[src/rtl/uart_tx_param.sv]
// UART transmitter with a parameterised transmit FIFO.
// Frame: start bit, DATA_BITS data bits LSB-first, optional parity bit, STOP_BITS stop bits.
module uart_tx_param #(
    parameter int unsigned DATA_BITS  = 8,
    parameter int unsigned PARITY     = 0,
    parameter int unsigned STOP_BITS  = 1,
    parameter int unsigned FIFO_DEPTH = 8,
    parameter int unsigned DIV_W      = 16
) (
    input  logic                        clk,
    input  logic                        rst_n,
    input  logic [DIV_W-1:0]            baud_div,
    input  logic [DATA_BITS-1:0]        s_data,
    input  logic                        s_valid,
    output logic                        s_ready,
    output logic                        tx,
    output logic                        busy,
    output logic [$clog2(FIFO_DEPTH):0] fifo_count,
    output logic                        overflow,
    input  logic                        clr_err
);

    localparam int unsigned AddrW = $clog2(FIFO_DEPTH);
    localparam int unsigned CntW  = AddrW + 1;
    localparam int unsigned BitW  = 4;
    localparam logic [CntW-1:0] FullCnt = CntW'(FIFO_DEPTH);

    typedef enum logic [2:0] {StIdle, StStart, StData, StPar, StStop} state_e;

    logic [DATA_BITS-1:0] mem_q [FIFO_DEPTH];
    logic [AddrW-1:0]     wr_ptr_q, rd_ptr_q;
    logic [CntW-1:0]      count_q;
    logic                 overflow_q;
    logic                 push, pop, load;
    logic [DATA_BITS-1:0] head;

    state_e               state_q, state_d;
    logic [DATA_BITS-1:0] shift_q, shift_d;
    logic                 par_q, par_d;
    logic [DIV_W-1:0]     div_q, div_d;
    logic [DIV_W-1:0]     cnt_q, cnt_d;
    logic [BitW-1:0]      bit_idx_q, bit_idx_d;
    logic                 tx_q, tx_d;
    logic [DIV_W-1:0]     div_eff;
    logic                 bit_end;

    assign s_ready    = (count_q != FullCnt);
    assign push       = s_valid & s_ready;
    assign head       = mem_q[rd_ptr_q];
    assign fifo_count = count_q;
    assign overflow   = overflow_q;
    assign tx         = tx_q;
    assign busy       = (state_q != StIdle) || (count_q != '0);

    always_ff @(posedge clk) begin
        if (push) mem_q[wr_ptr_q] <= s_data;
    end

    always_ff @(posedge clk or negedge rst_n) begin
        if (!rst_n) begin
            wr_ptr_q   <= '0;
            rd_ptr_q   <= '0;
            count_q    <= '0;
            overflow_q <= 1'b0;
        end else begin
            if (push) wr_ptr_q <= wr_ptr_q + AddrW'(1);
            if (pop)  rd_ptr_q <= rd_ptr_q + AddrW'(1);
            count_q <= count_q + CntW'(push) - CntW'(pop);
            // A rejected write on the same edge as clr_err keeps the flag set.
            if (s_valid && !s_ready) overflow_q <= 1'b1;
            else if (clr_err)        overflow_q <= 1'b0;
        end
    end

    // A divisor of zero behaves as one clock per bit.
    assign div_eff = (div_q == '0) ? DIV_W'(1) : div_q;
    assign bit_end = (cnt_q == div_eff);

    always_comb begin
        state_d   = state_q;
        shift_d   = shift_q;
        par_d     = par_q;
        div_d     = div_q;
        cnt_d     = cnt_q;
        bit_idx_d = bit_idx_q;
        tx_d      = tx_q;
        load      = 1'b0;
        pop       = 1'b0;
        if (state_q != StIdle) cnt_d = bit_end ? DIV_W'(1) : cnt_q + DIV_W'(1);
        unique case (state_q)
            StIdle: begin
                tx_d = 1'b1;
                load = (count_q != '0);
            end
            StStart: begin
                if (bit_end) begin
                    state_d   = StData;
                    tx_d      = shift_q[0];
                    bit_idx_d = '0;
                end
            end
            StData: begin
                if (bit_end) begin
                    if (bit_idx_q == BitW'(DATA_BITS - 1)) begin
                        bit_idx_d = '0;
                        if (PARITY != 0) begin
                            state_d = StPar;
                            tx_d    = par_q;
                        end else begin
                            state_d = StStop;
                            tx_d    = 1'b1;
                        end
                    end else begin
                        bit_idx_d = bit_idx_q + BitW'(1);
                        shift_d   = shift_q >> 1;
                        tx_d      = shift_q[1];
                    end
                end
            end
            StPar: begin
                if (bit_end) begin
                    state_d   = StStop;
                    tx_d      = 1'b1;
                    bit_idx_d = '0;
                end
            end
            StStop: begin
                if (bit_end) begin
                    if (bit_idx_q == BitW'(STOP_BITS - 1)) begin
                        if (count_q != '0) begin
                            load = 1'b1;
                        end else begin
                            state_d = StIdle;
                            tx_d    = 1'b1;
                        end
                    end else begin
                        bit_idx_d = bit_idx_q + BitW'(1);
                    end
                end
            end
            default: state_d = StIdle;
        endcase
        // Starting a frame: pop the head and freeze word, parity and divisor for its duration.
        if (load) begin
            pop     = 1'b1;
            state_d = StStart;
            shift_d = head;
            par_d   = (^head) ^ (PARITY == 1);
            div_d   = baud_div;
            cnt_d   = DIV_W'(1);
            tx_d    = 1'b0;
        end
    end

    always_ff @(posedge clk or negedge rst_n) begin
        if (!rst_n) begin
            state_q   <= StIdle;
            shift_q   <= '0;
            par_q     <= 1'b0;
            div_q     <= '0;
            cnt_q     <= '0;
            bit_idx_q <= '0;
            tx_q      <= 1'b1;
        end else begin
            state_q   <= state_d;
            shift_q   <= shift_d;
            par_q     <= par_d;
            div_q     <= div_d;
            cnt_q     <= cnt_d;
            bit_idx_q <= bit_idx_d;
            tx_q      <= tx_d;
        end
    end

endmodule

[config.mk]
export PLATFORM = asap7
export DESIGN_NAME = uart_tx_param
export DESIGN_NICKNAME = d
export VERILOG_FILES = /design/src/rtl/uart_tx_param.sv
export SDC_FILE = /design/constraint.sdc
export NUM_CORES = 1
export LEC_CHECK = 0
export BUFFER_PORTS_ARGS = -buffer_cell BUFx3_ASAP7_75t_R
export CORE_MARGIN = 1
export CORE_UTILIZATION = 32
export CORNER = WC
export CTS_CLUSTER_SIZE = 8
export DETAILED_ROUTE_END_ITERATION = 12
export PLACE_DENSITY = 0.61
export SYNTH_ARGS = -nofsm -noshare
export SYNTH_HDL_FRONTEND = slang
export SYNTH_SLANG_ARGS = --single-unit
[constraint.sdc]
# times in ps, capacitances in fF
create_clock -name clk -period 550 [get_ports clk]
set_input_delay 55 -clock clk [delete_from_list [all_inputs] [get_ports clk]]
set_output_delay 55 -clock clk [all_outputs]
set_load 5 [all_outputs]
# Yosys cells after proc, flatten, opt, wreduce, memory -nomap -nowiden
# Memory sizes are Yosys's and may differ from the RTL's.
# Index checks and enable logic that the tools add are counted.
totals:
  register_bits: 59
  ramBits: 64
  in_bits: 28
  output_inout_bits: 8
  elab_cells: 98
  memories: 1
memory_table:
  columns: ["name", "depth", "word_bits", "rd", "rd_clocked_by_memory_dff", "wr", "line", "text"]
  rows:
  - ["mem_q", 8, 8, 1, 0, 1, "30", "logic [DATA_BITS-1:0] mem_q [FIFO_DEPTH];"]
op_classes:
  addsub: 6
  eq_ne: 20
  mux: 41
  bitwise_logic: 1
  n_reduce_logical: 19
op_table:
  columns: ["cell", "count"]
  rows:
  - ["two-way mux 16 bit", 4]
  - ["two-way mux 8 bit", 4]
  - ["two-way mux 3 bit", 8]
  - ["!= test 3 bit, second input constant", 7]
  - ["two-way mux 4 bit", 5]
  - ["adder 16 x 1 -> 16 bit, second input constant", 1]
  - ["equality test 16 bit", 1]
  - ["zero test 16 bit", 1]
  - ["two-way mux 1 bit", 16]
  - ["case mux 3 bit (5 select lines)", 1]
  - ["case mux 4 bit (3 select lines)", 1]
  - ["!= test 2 bit, second input constant", 5]
  - ["AND reduction 8 bit", 1]
  - ["nonzero test 2 bit", 4]
  - ["AND reduction 7 bit", 1]
  - ["adder 3 x 1 -> 3 bit, second input constant", 2]
  - ["equality test 3 x 2 -> 1 bit, second input constant", 2]
  - ["nonzero test 3 bit", 2]
  - ["nonzero test 6 bit", 1]
  - ["case mux 1 bit (5 select lines)", 1]
  - ["AND reduction 5 bit", 1]
  - ["adder 4 x 1 -> 4 bit", 1]
  - ["adder 4 x 1 -> 4 bit, second input constant", 1]
  - ["equality test 4 x 3 -> 1 bit, second input constant", 1]
  - ["other kinds (15)", 15]

# Depth between registers and ports, before layout
# Gate-level depths: netlist of run 1.
depth:
  ltp_word: 7
  depth_mapped: 11
  depth_no_buf: 10

# Worst setup path before layout of run 1
# No wires, ideal clock.
synth_path:
  path_kind: "register to register"
  start: "reg cnt_q[6]"
  end: "reg count_q[2] (netlist: fifo_count[2])"
  setup_time_ps: 34.8
  t_arrival_ps: 570.5
  t_required_ps: 515.2
  setup_slack_ps: -55.3
  path_stages_with_launch: 12
  path_buffers: 1
  path_cell_list: "DFFASRHQNx1 -> XNOR2x1 -> AND4x1 -> AND5x2 -> AND3x1 -> AO21x1 -> BUFx6f -> XNOR2x2 -> NAND2x1 -> FAx1 -> XNOR2x2 -> XNOR2x2"
synth_via:
  elab_chain_len: 5
synth_rtl:
  columns: ["item", "line", "text"]
  rows:
  - ["start: declaration", "41", "logic [DIV_W-1:0] cnt_q, cnt_d;"]
  - ["start signal: assignment", "169", "cnt_q <= cnt_d;"]
  - ["equality test 16 bit", "77", "assign bit_end = (cnt_q == div_eff);"]
  - ["two-way mux 1 bit", "128", "if (bit_end) begin"]
  - ["case mux 1 bit (2 select lines)", "90", "unique case (state_q)"]
  - ["two-way mux 1 bit", "144", "if (load) begin"]
  - ["subtractor 4 x 1 -> 4 bit", "68", "count_q <= count_q + CntW'(push) - CntW'(pop);"]
  - ["end signal: assignment", "68", null]
  - ["end: declaration", "32", "logic [CntW-1:0] count_q;"]
# Every way passes these cells.
# A chain may end at the register's enable or synchronous reset.

# Final worst setup path of run 1
layout_path:
  start: "reg div_q[12]"
  end: "reg count_q[2] (netlist: fifo_count[2])"
layout_via:
  elab_chain_len: 7
layout_rtl:
  columns: ["item", "line", "text"]
  rows:
  - ["start: declaration", "40", "logic [DIV_W-1:0] div_q, div_d;"]
  - ["start signal: assignment", "168", "div_q <= div_d;"]
  - ["zero test 16 bit", "76", "assign div_eff = (div_q == '0) ? DIV_W'(1) : div_q;"]
  - ["two-way mux 16 bit (*)", "76", null]
  - ["equality test 16 bit (*)", "77", null]
  - ["two-way mux 1 bit (*)", "128", null]
  - ["case mux 1 bit (2 select lines) (*)", "90", null]
  - ["two-way mux 1 bit (*)", "144", null]
  - ["subtractor 4 x 1 -> 4 bit (*)", "68", null]
# Every way passes the cells marked *; elsewhere a longest branch is shown, timed or not.

==> results.txt, run 1 <==
* Most used flip-flop cell after synthesis: DFFHQNx1
- Setup violations remaining at the end of the flow were counted as 1.
- Antenna fix cells: 0
- For the final routed database, the setup TNS stands at -22.2 ps.
- The largest single stage delay on the critical path is 105 ps.
- The flow ran to the end, but the final reports show violations.
- Clock-pin slew was measured on the worst setup and hold paths at 24 ps.
- Die width: 18.8 um
* Share of flip-flops with an asynchronous set or reset after synthesis: 48.0%
- The path class of the tightest hold or removal check is in2async.
- The first global-routing pass estimated 2830 um of wire.
- After the first detailed-routing iteration, the DRC count stood at 96.
- Global routing consumed, over all layers together, 6.38% of the routing resources.
- Cell Count Post-Placement: 891
* Signed area change from the synthesized netlist to the final layout: 24.1%
- Data on the critical path is required at its endpoint by 641 ps.
* Endpoint kind of the worst setup timing path: flop
- Number of filler cells placed in the layout: 1,332
- IR analysis of the VDD net gives a maximum drop of 3410 uV.
- The pre-antenna-repair detailed-routing pass consisted of 4 iterations.
* Final Skew: 8.88 ps
* Fmax: 1750 MHz
- Share of post-route cells with drive strength above 1: 35.1%
- Setup slack, reg-to-reg: -22 ps
- Sequential cell area fraction in the yosys report: 45.5%
* Number of cells produced by synthesis: 648
- Hold is met by 5.98 ps.
- Core outline area: 276 um2
* Crit Reg-Reg Startpoint: div_q[12]$_DFFE_PN0P_
- Die Area: 353 um2
* Routed vias/inst: 6.30
- Total of flip-flops plus latches after synthesis: 123
- Worst Max-Slew Pin Slew: 219 ps
* Footprint of the multi-input gates: 43.1 um2
- Entering global routing, the biggest net connects 34 pins.
* Hpwl dp: 1200 um
* Synth Cell Area: 90.3 um2
* Number of max-cap violations: 0
- Post-detailed-routing wire length: 1780 um
- IO buf count: 35
- Routability-driven placement congestion ratio: 0.546
- Number of sinks driven by the clock tree: 123
* Total number of vias: 6,235
* Total DRC errors in the routed layout: 0
- Avg Synthesized Cell Area: 0.139 um2
* Detail Route M4 WL: 103 um
* Detail Route Antenna Nets: 0
- Final cell utilization of the core: 40.6%
- Number of buffers between clock root and the deepest sink: 2
- The number of clock buffers added by TritonCTS is 17.
- Number of rows in the core area: 61
- The analysis attributes to cell leakage a power of 1170 nW.
- The final critical path takes up 104% of the cycle.
- End of the worst register-to-register path: fifo_count[2]$_DFF_PN0_
- Arrival @ worst endpoint: 663 ps
- Top area cells in the synthesized netlist: DFFASRHQNx1 (25%), DFFHQNx1 (21%), AO21x1 (9.4%), NOR2x1 (7.9%), NAND2x1 (5.0%)
- Sequential standard cell area: 41.0 um2
- CTS H-Tree Depth: 4
- CTS tree: built
- STA classifies the critical path startpoint as a flop.
* Synth top area share: 24.8%
- Path type of the worst setup path: reg2reg
* Cell at the root of the clock tree: BUFx4
- Final standard cell count with taps included and fillers excluded: 990
- Along the worst path, the maximum fanout reaches 14.
* Crit path time final: 572 ps
- Final max-slew violation count: 0
- For this design, the slowest cell found on the critical path is DFFASRHQNx1.
- For this run, the number of Yosys warnings is 1.
- Unique cell type count in the Yosys netlist: 39
- The later pin in the worst-skew pair is clocked with a latency of 126 ps.
- Cell type with the highest aggregate area in the netlist: DFFASRHQNx1
- For this block, wires on M2 add up to 764 um.
* Failing checks: negative setup slack
* Worst Setup Slack, final: -22.2 ps
- Initial standard-cell utilization of the core: 32.7%
- Post-DR wirelength/cell: 1.80 um
- The floorplan step set the die height to 18.8 um.
- Net total in the final layout: 884
- Remaining max-slew budget at the tightest pin: 31.7%
- Cell-by-cell trace of the critical path: AND4x1, AND4x1, OAI21x1, AND2x2, AO21x2, BUFx6f, AND2x2, FAx1, XNOR2x2, XNOR2x2
- The total count of hold-check failures in the final report was 0.
* Power density cells: 11,500 nW/um2
* RSZ-0062 raised after global routing: true
- The total overflow left after global routing is 0.
- Reg2reg path depth: 10
* M3 routed WL: 876 um
- Crit. Startpoint: div_q[12]$_DFFE_PN0P_
- I/O pin total: 36
* Number of global-route vias before repair: 5,766
-- flip-flops by register name (all words and copies together), names as in the netlist --
name        cells
bit_idx_q       4
cnt_q          16
div_q          16
fifo_count      4
mem_q          64
overflow        1
rd_ptr_q        3
shift_q         8
state_q         3
tx              1
wr_ptr_q        3
-- cell usage after synthesis, types with 5 or more instances --
master and count:
NOR2x1 81, OAI21x1 11, AO21x1 97, BUFx2 20
DFFASRHQNx1 59, AND2x2 9, DFFHQNx1 64, BUFx3 16
AOI211x1 5, INVx1 55, OA211x2 29, OR2x2 12
AND3x1 23, OA21x2 16, NAND2x1 52, AND4x1 17
XNOR2x2 19, AO21x2 5, XNOR2x1 5, OR3x1 17
OR5x1 5
-- report_power, final --
part | internal [W] | leakage [nW] | switching, W
combinational | 0.000325 | 728 | 0.000282
sequential | 0.000359 | 327 | 0.0000720
clock | 0.000159 | 120 | 0.0000929
total | 0.000843 | 1170 | 0.000446
-- area by class of cell --
type | instances | area share [%]
inverters | 55 | 2.15
clock buffers | 24 | 4.56
well taps | 122 | 3.18
multi-input cells | 428 | 38.5
repair buffers | 171 | 11.8
flip-flops and latches | 123 | 36.6
clock inverters | 8 | 0.885
tie cells | 59 | 2.30
-- critical path: cells and delay by family (launching register included) --
| kind | cells | cell delay (ps) |
|---|---|---|
| AO/OA/AOI/OAI | 2 | 62 |
| AND/OR/NAND/NOR | 4 | 188 |
| XOR/XNOR | 2 | 105 |
| flip-flops | 1 | 105 |
| buffers and inverters | 1 | 38 |
| adder cells (fa/ha/maj) | 1 | 38 |
-- logic make-up (layout without fill, tap and decap cells) --
| logic type | count (synthesis) | after routing | synth area share (%) |
|---|---|---|---|
| DFF | 123 | 123 | 45.5 |
| adders and majority gates | 1 | 1 | 0.226 |
| xor gates and xnor gates | 27 | 27 | 4.88 |
| buffers and inverters | 96 | 258 | 6.77 |
| AOI/OAI and AO/OA | 177 | 177 | 20.1 |
| other | 1 | 59 | 0.0485 |
| and+or+nand+nor | 223 | 223 | 22.5 |
-- metrics by stage --
stage,total power (W),worst slack (ps),instance area [um2]
detailed placement,0.00103,-22.8,101
finish,0.00129,-22.2,112
CTS,0.00129,-20.5,112
floorplan,0.000958,-50.9,92.8
global placement,0.00103,-19.0,101
global route,0.00134,-34.5,112
-- how the worst max path moves through the flow --
stage                               to  slack (ps)  cells after the start
3_5_place_dp   fifo_count[2]$_DFF_PN0_         -23                     10
3_3_place_gp   fifo_count[2]$_DFF_PN0_         -19                     10
5_1_grt        fifo_count[2]$_DFF_PN0_         -34                     10
2_1_floorplan  fifo_count[2]$_DFF_PN0_         -51                     11
4_1_cts        fifo_count[2]$_DFF_PN0_         -20                     10
6_report       fifo_count[2]$_DFF_PN0_         -22                     10
-- per-layer routing --
layer	track usage [%]	share of wire [%]	vias to the layer above
M7	0	0	-
M2	14.8	43	3447
M3	12.9	49	218
M6	0	0	0
M1	-	-	2529
M5	1.41	2.1	0
M4	2.02	5.8	41
-- layout by cell type, fill, tap and decap left out, types with 3 or more instances in the layout --
cell / synthesis / routed
AO21x2: 5 / 6
AND3x1: 23 / 23
DFFHQNx1: 64 / 64
OAI21x1: 11 / 11
OA211x2: 29 / 29
XOR2x2: 3 / 3
XNOR2x2: 19 / 19
OA21x2: 16 / 16
DFFASRHQNx1: 59 / 59
AOI211x1: 5 / 5
INVx1: 55 / 55
TIEHIx1: 1 / 59
AO21x1: 97 / 96
AO32x1: 3 / 3
OR2x2: 12 / 12
OR5x1: 5 / 5
AOI21x1: 3 / 3
OAI22x1: 3 / 3
NOR2x1: 81 / 81
BUFx3: 16 / 41
BUFx10: 0 / 19
NAND2x1: 52 / 52
AND4x1: 17 / 17
AND2x2: 9 / 9
OR3x1: 17 / 17
XNOR2x1: 5 / 5
BUFx2: 20 / 128
-- timing repair --
action                                  CTS  global route
setup buffers                             5             2
hold buffers                             60             0
pin swaps                                 4             1
endpoints found under the hold margin   125             0
endpoints found under the setup margin    4            17
resized for setup                         1             2
(Power assumes the default switching activity.)
==> run 2: changes to the inputs <==
CTS_BUF_LIST = BUFx4_ASAP7_75t_R   (was unset)
==> results.txt, run 2 (same netlist as run 1, synthesis figures left out) <==
- The number of design-rule violations left by the first detailed-router iteration was 101 (+5.2%).
- Final worst-path cycle share: 104% (+0.17 points)
* Final Skew: 8.60 ps (-0.274 ps)
- Post-route cell area: 109 um2 (-2.7%)
- The total number of H-tree levels is 4 (unchanged).
* Number of flip-flops under the largest register name: 64 (unchanged)
- The final weighted congestion of routability-driven global placement was 0.546 (unchanged).
* Sequential standard cell area: 41.0 um2 (unchanged)
- The cell that appears most often on the critical path is XNOR2x2.
- Crit. Startpoint: div_q[15]$_DFFE_PN0P_
* Power density cells: 11,000 nW/um2 (-4.6%)
- The slew of the pin with the lowest slew margin was 241 ps (+22.0 ps).
- The worst register-to-register path begins at div_q[15]$_DFFE_PN0P_.
- Arrival @ worst endpoint: 656 ps (-7 ps)
- The number of nets in the layout is 877 (-0.79%).
- Fmax: 1740 MHz (-0.17%)
- The count of cell instances traversed by the critical path came to 10 (unchanged).
* Endpoint kind of the worst setup timing path: flop
- The DRC violation count after routing was 0 (unchanged).
- The fraction of layout instances using a drive strength above 1 is 34.6% (-0.53 points).
- The largest vdd supply drop was 3060 uV (-10%).
* Worst Path Buf+Inv: 0 (-1)
* Worst Setup Slack, final: -23.2 ps (-0.953 ps)
- Most frequent cells in the layout: BUFx2 (118), AO21x1 (96), NOR2x1 (81)
- Post-DR wirelength/cell: 1.77 um (-1.4%)
* Antenna fix cells: 0 (unchanged)
- The setup path with the least slack is of type reg2reg.
- Worst setup path endpoint: fifo_count[2]$_DFF_PN0_
* Clock-pin slew reported for the worst setup and hold paths after clock tree synthesis: 37 ps (+13 ps)
- The maximum number of pins on one net before global-route repair was 47 (+38%).
- The via count of the first global-routing pass is 5,643 (-2.1%).
- The number of failing setup endpoints in the final timing report is 1 (unchanged).
- The post-detailed-route count of antenna-violating nets was 0 (unchanged).
- Hpwl dp: 1200 um (unchanged)
- I/O pin total: 36 (unchanged)
* Number of filler cells placed in the layout: 1,337 (+0.38%)
* Slowest stage cell on the critical path: DFFASRHQNx1
* Cell at the root of the clock tree: BUFx4
- The post-route non-filler standard cell count came to 983 (-0.71%).
- The largest registers in the layout are mem_q (64), cnt_q (16), div_q (16).
- The startpoint identified for the worst hold timing path is s_data[4].
- The aggregate global-route resource usage was 6.20% (-0.18 points).
* Signed area change from the synthesized netlist to the final layout: 20.8%
* Leakage power: 1110 nW (-5.7%)
- The maximum net fanout on the critical path came to 3 (-11).
* Slowest Stage Delay on Critical Path: 108 ps (+3 ps)
- The full die area came to 353 um2 (unchanged).
- Most frequent standard cell in the layout excluding fill and tap cells: BUFx2
* Die width: 18.8 um (unchanged)
- The clock tree buffer depth is 2 (unchanged).
- First-pass GRT wire length: 2750 um (-2.8%)
* Number of max-cap violations: 0 (unchanged)
* Final max-slew violation count: 0 (unchanged)
- The worst setup path is launched from a flop.
- Total congestion overflow: 0 (unchanged)
* Footprint of the multi-input gates: 43.1 um2 (about the same)
* Reg2reg path depth: 10 (unchanged)
* Largest Register: mem_q
- Number of rows in the core area: 61 (unchanged)
* Total CTS buffers: 17 (unchanged)
* Outcome: complete, but fails checks
- Post-Route Hold Slack: 9.48 ps (+3.49 ps)
* Die extent in y: 18.8 um (unchanged)
- IO buf count: 35 (unchanged)
* Instance area at placement: 101 um2 (unchanged)
- Setup slack, reg-to-reg: -23 ps (about the same)
- Number of sinks driven by the clock tree: 123 (unchanged)
* Remaining max-slew budget at the tightest pin: 24.8% (-6.9 points)
- Routed vias/inst: 6.29 (-0.18%)
- The setup total negative slack is -23.2 ps (-0.953 ps).
* Cell Count Post-Placement: 891 (unchanged)
* End of the worst register-to-register path: fifo_count[2]$_DFF_PN0_
- The cell family contributing the most delay on the critical path is XOR/XNOR gates.
* DRT Pass-1 Iters: 3 (-1)
* RSZ-0062 raised after global routing: true
- The total count of hold-check failures in the final report was 0 (unchanged).
- TritonCTS built the clock tree.
- Total number of vias: 6,180 (-0.88%)
- The area of the placeable core was 276 um2 (unchanged).
- Worst min-delay path category: in2reg
- Failing checks: negative setup slack
* Clock latency at the later pin of the worst-skew pair: 111 ps (-15 ps)
- Cell-by-cell trace of the critical path: XNOR2x2, AND4x1, AND5x2, AND3x1, AO21x2, XNOR2x2, NAND2x1, FAx1, XNOR2x2, XNOR2x2
- The data required time of the worst path is 633 ps (-8 ps).
* Post-detailed-routing wire length: 1740 um (-2.1%)
- The time the final worst path needs with I/O delays and setup was 573 ps (+0.953 ps).
* Initial standard-cell utilization of the core: 32.7% (unchanged)
==> run 2: changes by cell type in the layout (fill, tap and decap cells not counted), moves of 2 or more <==
cell     delta
BUFx10     -19
BUFx12f     +2
BUFx2      -10
BUFx24      -2
BUFx4      +17
INVx3       +2
INVx4       +2
==> run 2: per-layer routing <==
layer  track usage (%)  up-vias  routed length (um)
M1                   -     2514                   -
M2                14.6     3400                 746
M3                12.4      218                 851
M4                1.96       48                 110
M5                1.37        0                  34
M6                   0        0                   0
M7                   0        -                   0
==> run 2: per-stage QoR <==
stage               power, W  setup slack, ps  utilization (%)
floorplan           0.000958            -50.9                -
global placement     0.00103            -19.0             36.6
detailed placement   0.00103            -22.8             36.6
CTS                  0.00118            -23.2             39.1
global route         0.00125            -36.1             39.5
finish               0.00120            -23.2             39.5
==> run 2: layout make-up <==
| class | count | share of cell area (%) |
|---|---|---|
| inverters | 55 | 2.21 |
| multi-input cells | 428 | 39.5 |
| well taps | 122 | 3.26 |
| tie cells | 59 | 2.37 |
| repair buffers | 164 | 12.0 |
| clock inverters | 14 | 1.30 |
| clock buffers | 18 | 1.69 |
| flip-flops and latches | 123 | 37.6 |
==> run 2: how the worst min path moves through the flow <==
stage | endpoint | slack [ps] | cells past startpoint
after floorplan | tx$_DFFE_PN1P_ | 12 | 0
after global placement | overflow$_DFFE_PN0P_ | 70 | 2
after detailed placement | overflow$_DFFE_PN0P_ | 71 | 2
after CTS | overflow$_DFFE_PN0P_ | 2 | 4
after global routing | mem_q[5][6]$_DFFE_PP_ | 0.4 | 3
final | mem_q[3][4]$_DFFE_PP_ | 9 | 3
==> run 2: power by group <==
part	switching (W)	internal, W
Sequential	0.0000720	0.000357
Clock	0.0000855	0.0000560
Combinational	0.000284	0.000342
==> run 2: timing repair <==
action,in CTS,in global routing
hold buffers,46,2
gates resized for setup,1,6
pin swaps,3,3
setup buffers,2,10
endpoints found under the setup margin,6,21
hold endpoints to repair,124,2
gates cloned,0,0
==> run 2: tightest hold or removal path, delay by kind of cell <==
kind / cells / cell delay (ps)
buffers and inverters: 2 / 55
AOI/OAI and AO/OA: 1 / 33
==> run 3: changes to the inputs <==
CORE_UTILIZATION = 57   (was 32)
PLACE_DENSITY = 0.9   (was 0.61)
==> results.txt, run 3 (same netlist as run 1, synthesis figures left out) <==
- Clock latency at the later pin of the worst-skew pair: 113 ps (about the same)
- The full die area came to 213 um2 (-40%).
- The initial standard-cell utilization of the core is 58.0% (+25 points).
* Post-Route Hold Slack: 10.1 ps (+0.591 ps)
- Power density cells: 11,100 nW/um2 (+0.58%)
* CTS H-Tree Depth: 4 (unchanged)
- The global-route congestion overflow total is 0 (unchanged).
- Largest Register: mem_q
* Detail Route Antenna Nets: 0 (unchanged)
- The data arrival time of the critical path came to 685 ps (+29 ps).
* Number of filler cells placed in the layout: 635 (-53%)
- The largest clock skew in the final design is 11.4 ps (+2.83 ps).
* Number of sinks driven by the clock tree: 123 (unchanged)
- Crit Reg-Reg Startpoint: cnt_q[15]$_DFFE_PN0P_
- Post-DR wirelength/cell: 1.97 um (+11%)
- Setup slack, reg-to-reg: -56 ps (-32 ps)
- The total instance count after detailed placement came to 857 (-3.8%).
* Failing checks: negative setup slack
- Critical path peak fanout: 2 (-1)
- Antenna fix cells: 0 (unchanged)
* Signed area change from the synthesized netlist to the final layout: 18.4%
* Final worst-path cycle share: 110% (+5.9 points)
* Critical Path Start Type: flop
* Reg2reg path depth: 10 (unchanged)
- The path with the worst hold slack has its endpoint at mem_q[5][7]$_DFFE_PP_.
* Routability-driven placement congestion ratio: 0.588 (+7.6%)
* Clock-pin slew reported for the worst setup and hold paths after clock tree synthesis: 35 ps (-2 ps)
- The setup total negative slack was -78.2 ps (-55.0 ps).
- CP required: 630 ps (-3 ps)
- The aggregate global-route resource usage is 11.0% (+4.8 points).
- Die width: 14.6 um (-22%)
* RSZ-0062 raised after global routing: true
- Hold_sp: s_data[7]
- Pin count of the biggest net entering global routing: 49 (+4.3%)
- Sequential standard cell area: 41.0 um2 (unchanged)
- Largest registers ranked by flip-flop count: mem_q (64), cnt_q (16), div_q (16)
* Net load switching power: 0.000442 W (about the same)
* End of the worst register-to-register path: fifo_count[2]$_DFF_PN0_
- The number of failing setup endpoints in the final timing report is 6 (+5).
- TritonCTS built the clock tree.
- Post-detailed-routing wire length: 1860 um (+6.5%)
* Die extent in y: 14.6 um (-22%)
- Part of the total power dissipated in sequential elements: 36.8% (+0.9 points)
* I/O pin total: 36 (unchanged)
- The min-delay analysis places its worst path in the category in2reg.
* IO buf count: 35 (unchanged)
- Setup slack after placement: -28.2 ps (-5.39 ps)
* Endpoint kind of the worst setup timing path: flop
- Number of buffers between clock root and the deepest sink: 2 (unchanged)
- Fraction of power spent switching nets: 37.4% (+0.51 points)
- VDD IR-drop max: 3210 uV (+4.8%)
- Worst Max-Slew Pin Slew: 225 ps (-16.1 ps)
* Leakage power: 1090 nW (-1.4%)
- The wire length of the first global-routing pass is 2950 um (+7.4%).
- Internal power of the cells: 0.000739 W (-2.2%)
- The achievable frequency is 1650 MHz (-5.3%).
- Number of global-route vias before repair: 6,152 (+9.0%)
- Hpwl dp: 1230 um (+2.4%)
* Path type of the worst setup path: reg2reg
- The area of the placeable core came to 156 um2 (-44%).
- The run finished, with violations left.
- Most frequent cells in the layout: BUFx2 (110), AO21x1 (96), NOR2x1 (81)
- Worst Setup Slack, final: -55.5 ps (-32.3 ps)
- The clock share of power is 11.1% (-0.7 points).
- The tree is rooted in a BUFx4.
- Overall power of the completed layout: 0.00118 W (-1.4%)
- Remaining max-slew budget at the tightest pin: 29.8% (+5.0 points)
* Number of max-cap violations: 0 (unchanged)
- The time the final worst path needs with I/O delays and setup is 606 ps (+32.3 ps).
- Depth of the worst hold-timing path: 3 (unchanged)
- Leaving out fill and tap cells, the most frequent cell in the layout is BUFx2.
- The via count was 6,610 (+7.0%).
- Share of post-route cells with drive strength above 1: 34.0% (-0.61 points)
* Number of endpoints with negative hold slack in the final report: 0 (unchanged)
- The number of buffers inserted during clock tree synthesis came to 17 (unchanged).
- The final max-slew violation count was 0 (unchanged).
- The share of power burned in combinational logic is 52.1% (-0.2 points).
- DRT Pass-1 Iters: 4 (+1)
* Number of rows in the core area: 46 (-25%)
- Footprint of the multi-input gates: 43.2 um2 (+0.14%)
- Final standard cell count with taps included and fillers excluded: 942 (-4.2%)
* Net total in the final layout: 868 (-1.0%)
- The post-detailed-route via-to-cell ratio came to 7.02 (+12%).
- Number of flip-flops under the largest register name: 64 (unchanged)
- Total DRC errors in the routed layout: 0 (unchanged)
- The number of design-rule violations left by the first detailed-router iteration is 159 (+57%).
run 3: cell types whose count changed in the layout (fill, tap and decap cells not counted), sizes merged:
| cell | change |
|---|---|
| CKINVDC | -1 |
| BUF | -8 |
| INV | -2 |
run 3: layout make-up:
cell class / count / share of cell area, %
clock inverters: 11 / 0.737
repair buffers: 155 / 11.5
flip-flops and latches: 123 / 38.4
tie cells: 59 / 2.41
well taps: 92 / 2.51
clock buffers: 19 / 1.81
inverters: 55 / 2.25
multi-input cells: 428 / 40.4
run 3: power by group through the flow:
stage          sequential, W  clock [W]  combinational, W
3_3_place_gp        0.000436          0          0.000581
2_1_floorplan       0.000432          0          0.000526
6_report            0.000435   0.000131          0.000616
3_5_place_dp        0.000440          0          0.000593
4_1_cts             0.000434   0.000130          0.000604
5_1_grt             0.000440   0.000138          0.000643
run 3: repair_timing:
| item | in CTS | in global routing |
|---|---|---|
| resized for setup | 2 | 7 |
| pin swaps | 6 | 1 |
| setup buffers | 4 | 5 |
| hold buffers | 44 | 2 |
| hold endpoints to repair | 126 | 7 |
| setup endpoints to repair | 18 | 32 |
run 3: worst max path at each step:
stage	startpoint	to	slack, ps	depth (start not counted)
after floorplan	cnt_q[14]$_DFFE_PN0P_	fifo_count[2]$_DFF_PN0_	-51	11
after detailed placement	div_q[9]$_DFFE_PN0P_	fifo_count[2]$_DFF_PN0_	-28	10
final	cnt_q[15]$_DFFE_PN0P_	fifo_count[2]$_DFF_PN0_	-56	10
after global placement	div_q[2]$_DFFE_PN0P_	fifo_count[2]$_DFF_PN0_	-13	10
after CTS	div_q[14]$_DFFE_PN0P_	fifo_count[2]$_DFF_PN0_	-31	10
after global routing	cnt_q[15]$_DFFE_PN0P_	fifo_count[2]$_DFF_PN0_	-66	10
run 3: worst max-delay path, stage by stage, from the launching register on:
cell         delay [ps]
DFFASRHQNx1         113
XNOR2x2              54
AND4x1               53
AND5x2               55
AND3x2               48
AO21x2               40
XNOR2x2              59
NAND2x1              23
FAx1                 34
XNOR2x2              48
XNOR2x2              43
run 3: routing by layer:
| metal | routed length, um | GRT usage (%) |
|---|---|---|
| M3 | 988 | 23.5 |
| M6 | 0 | 0 |
| M2 | 596 | 22.8 |
| M5 | 75 | 3.57 |
| M7 | 0 | 0 |
| M4 | 196 | 3.63 |
run 3: per-stage QoR:
| step | utilization, % | cell area (um2) |
|---|---|---|
| after floorplan | - | 92.8 |
| final | 68.7 | 107 |
| after CTS | 68.2 | 106 |
| after global routing | 68.7 | 107 |
| after detailed placement | 64.1 | 99.8 |
| after global placement | 64.1 | 99.8 |
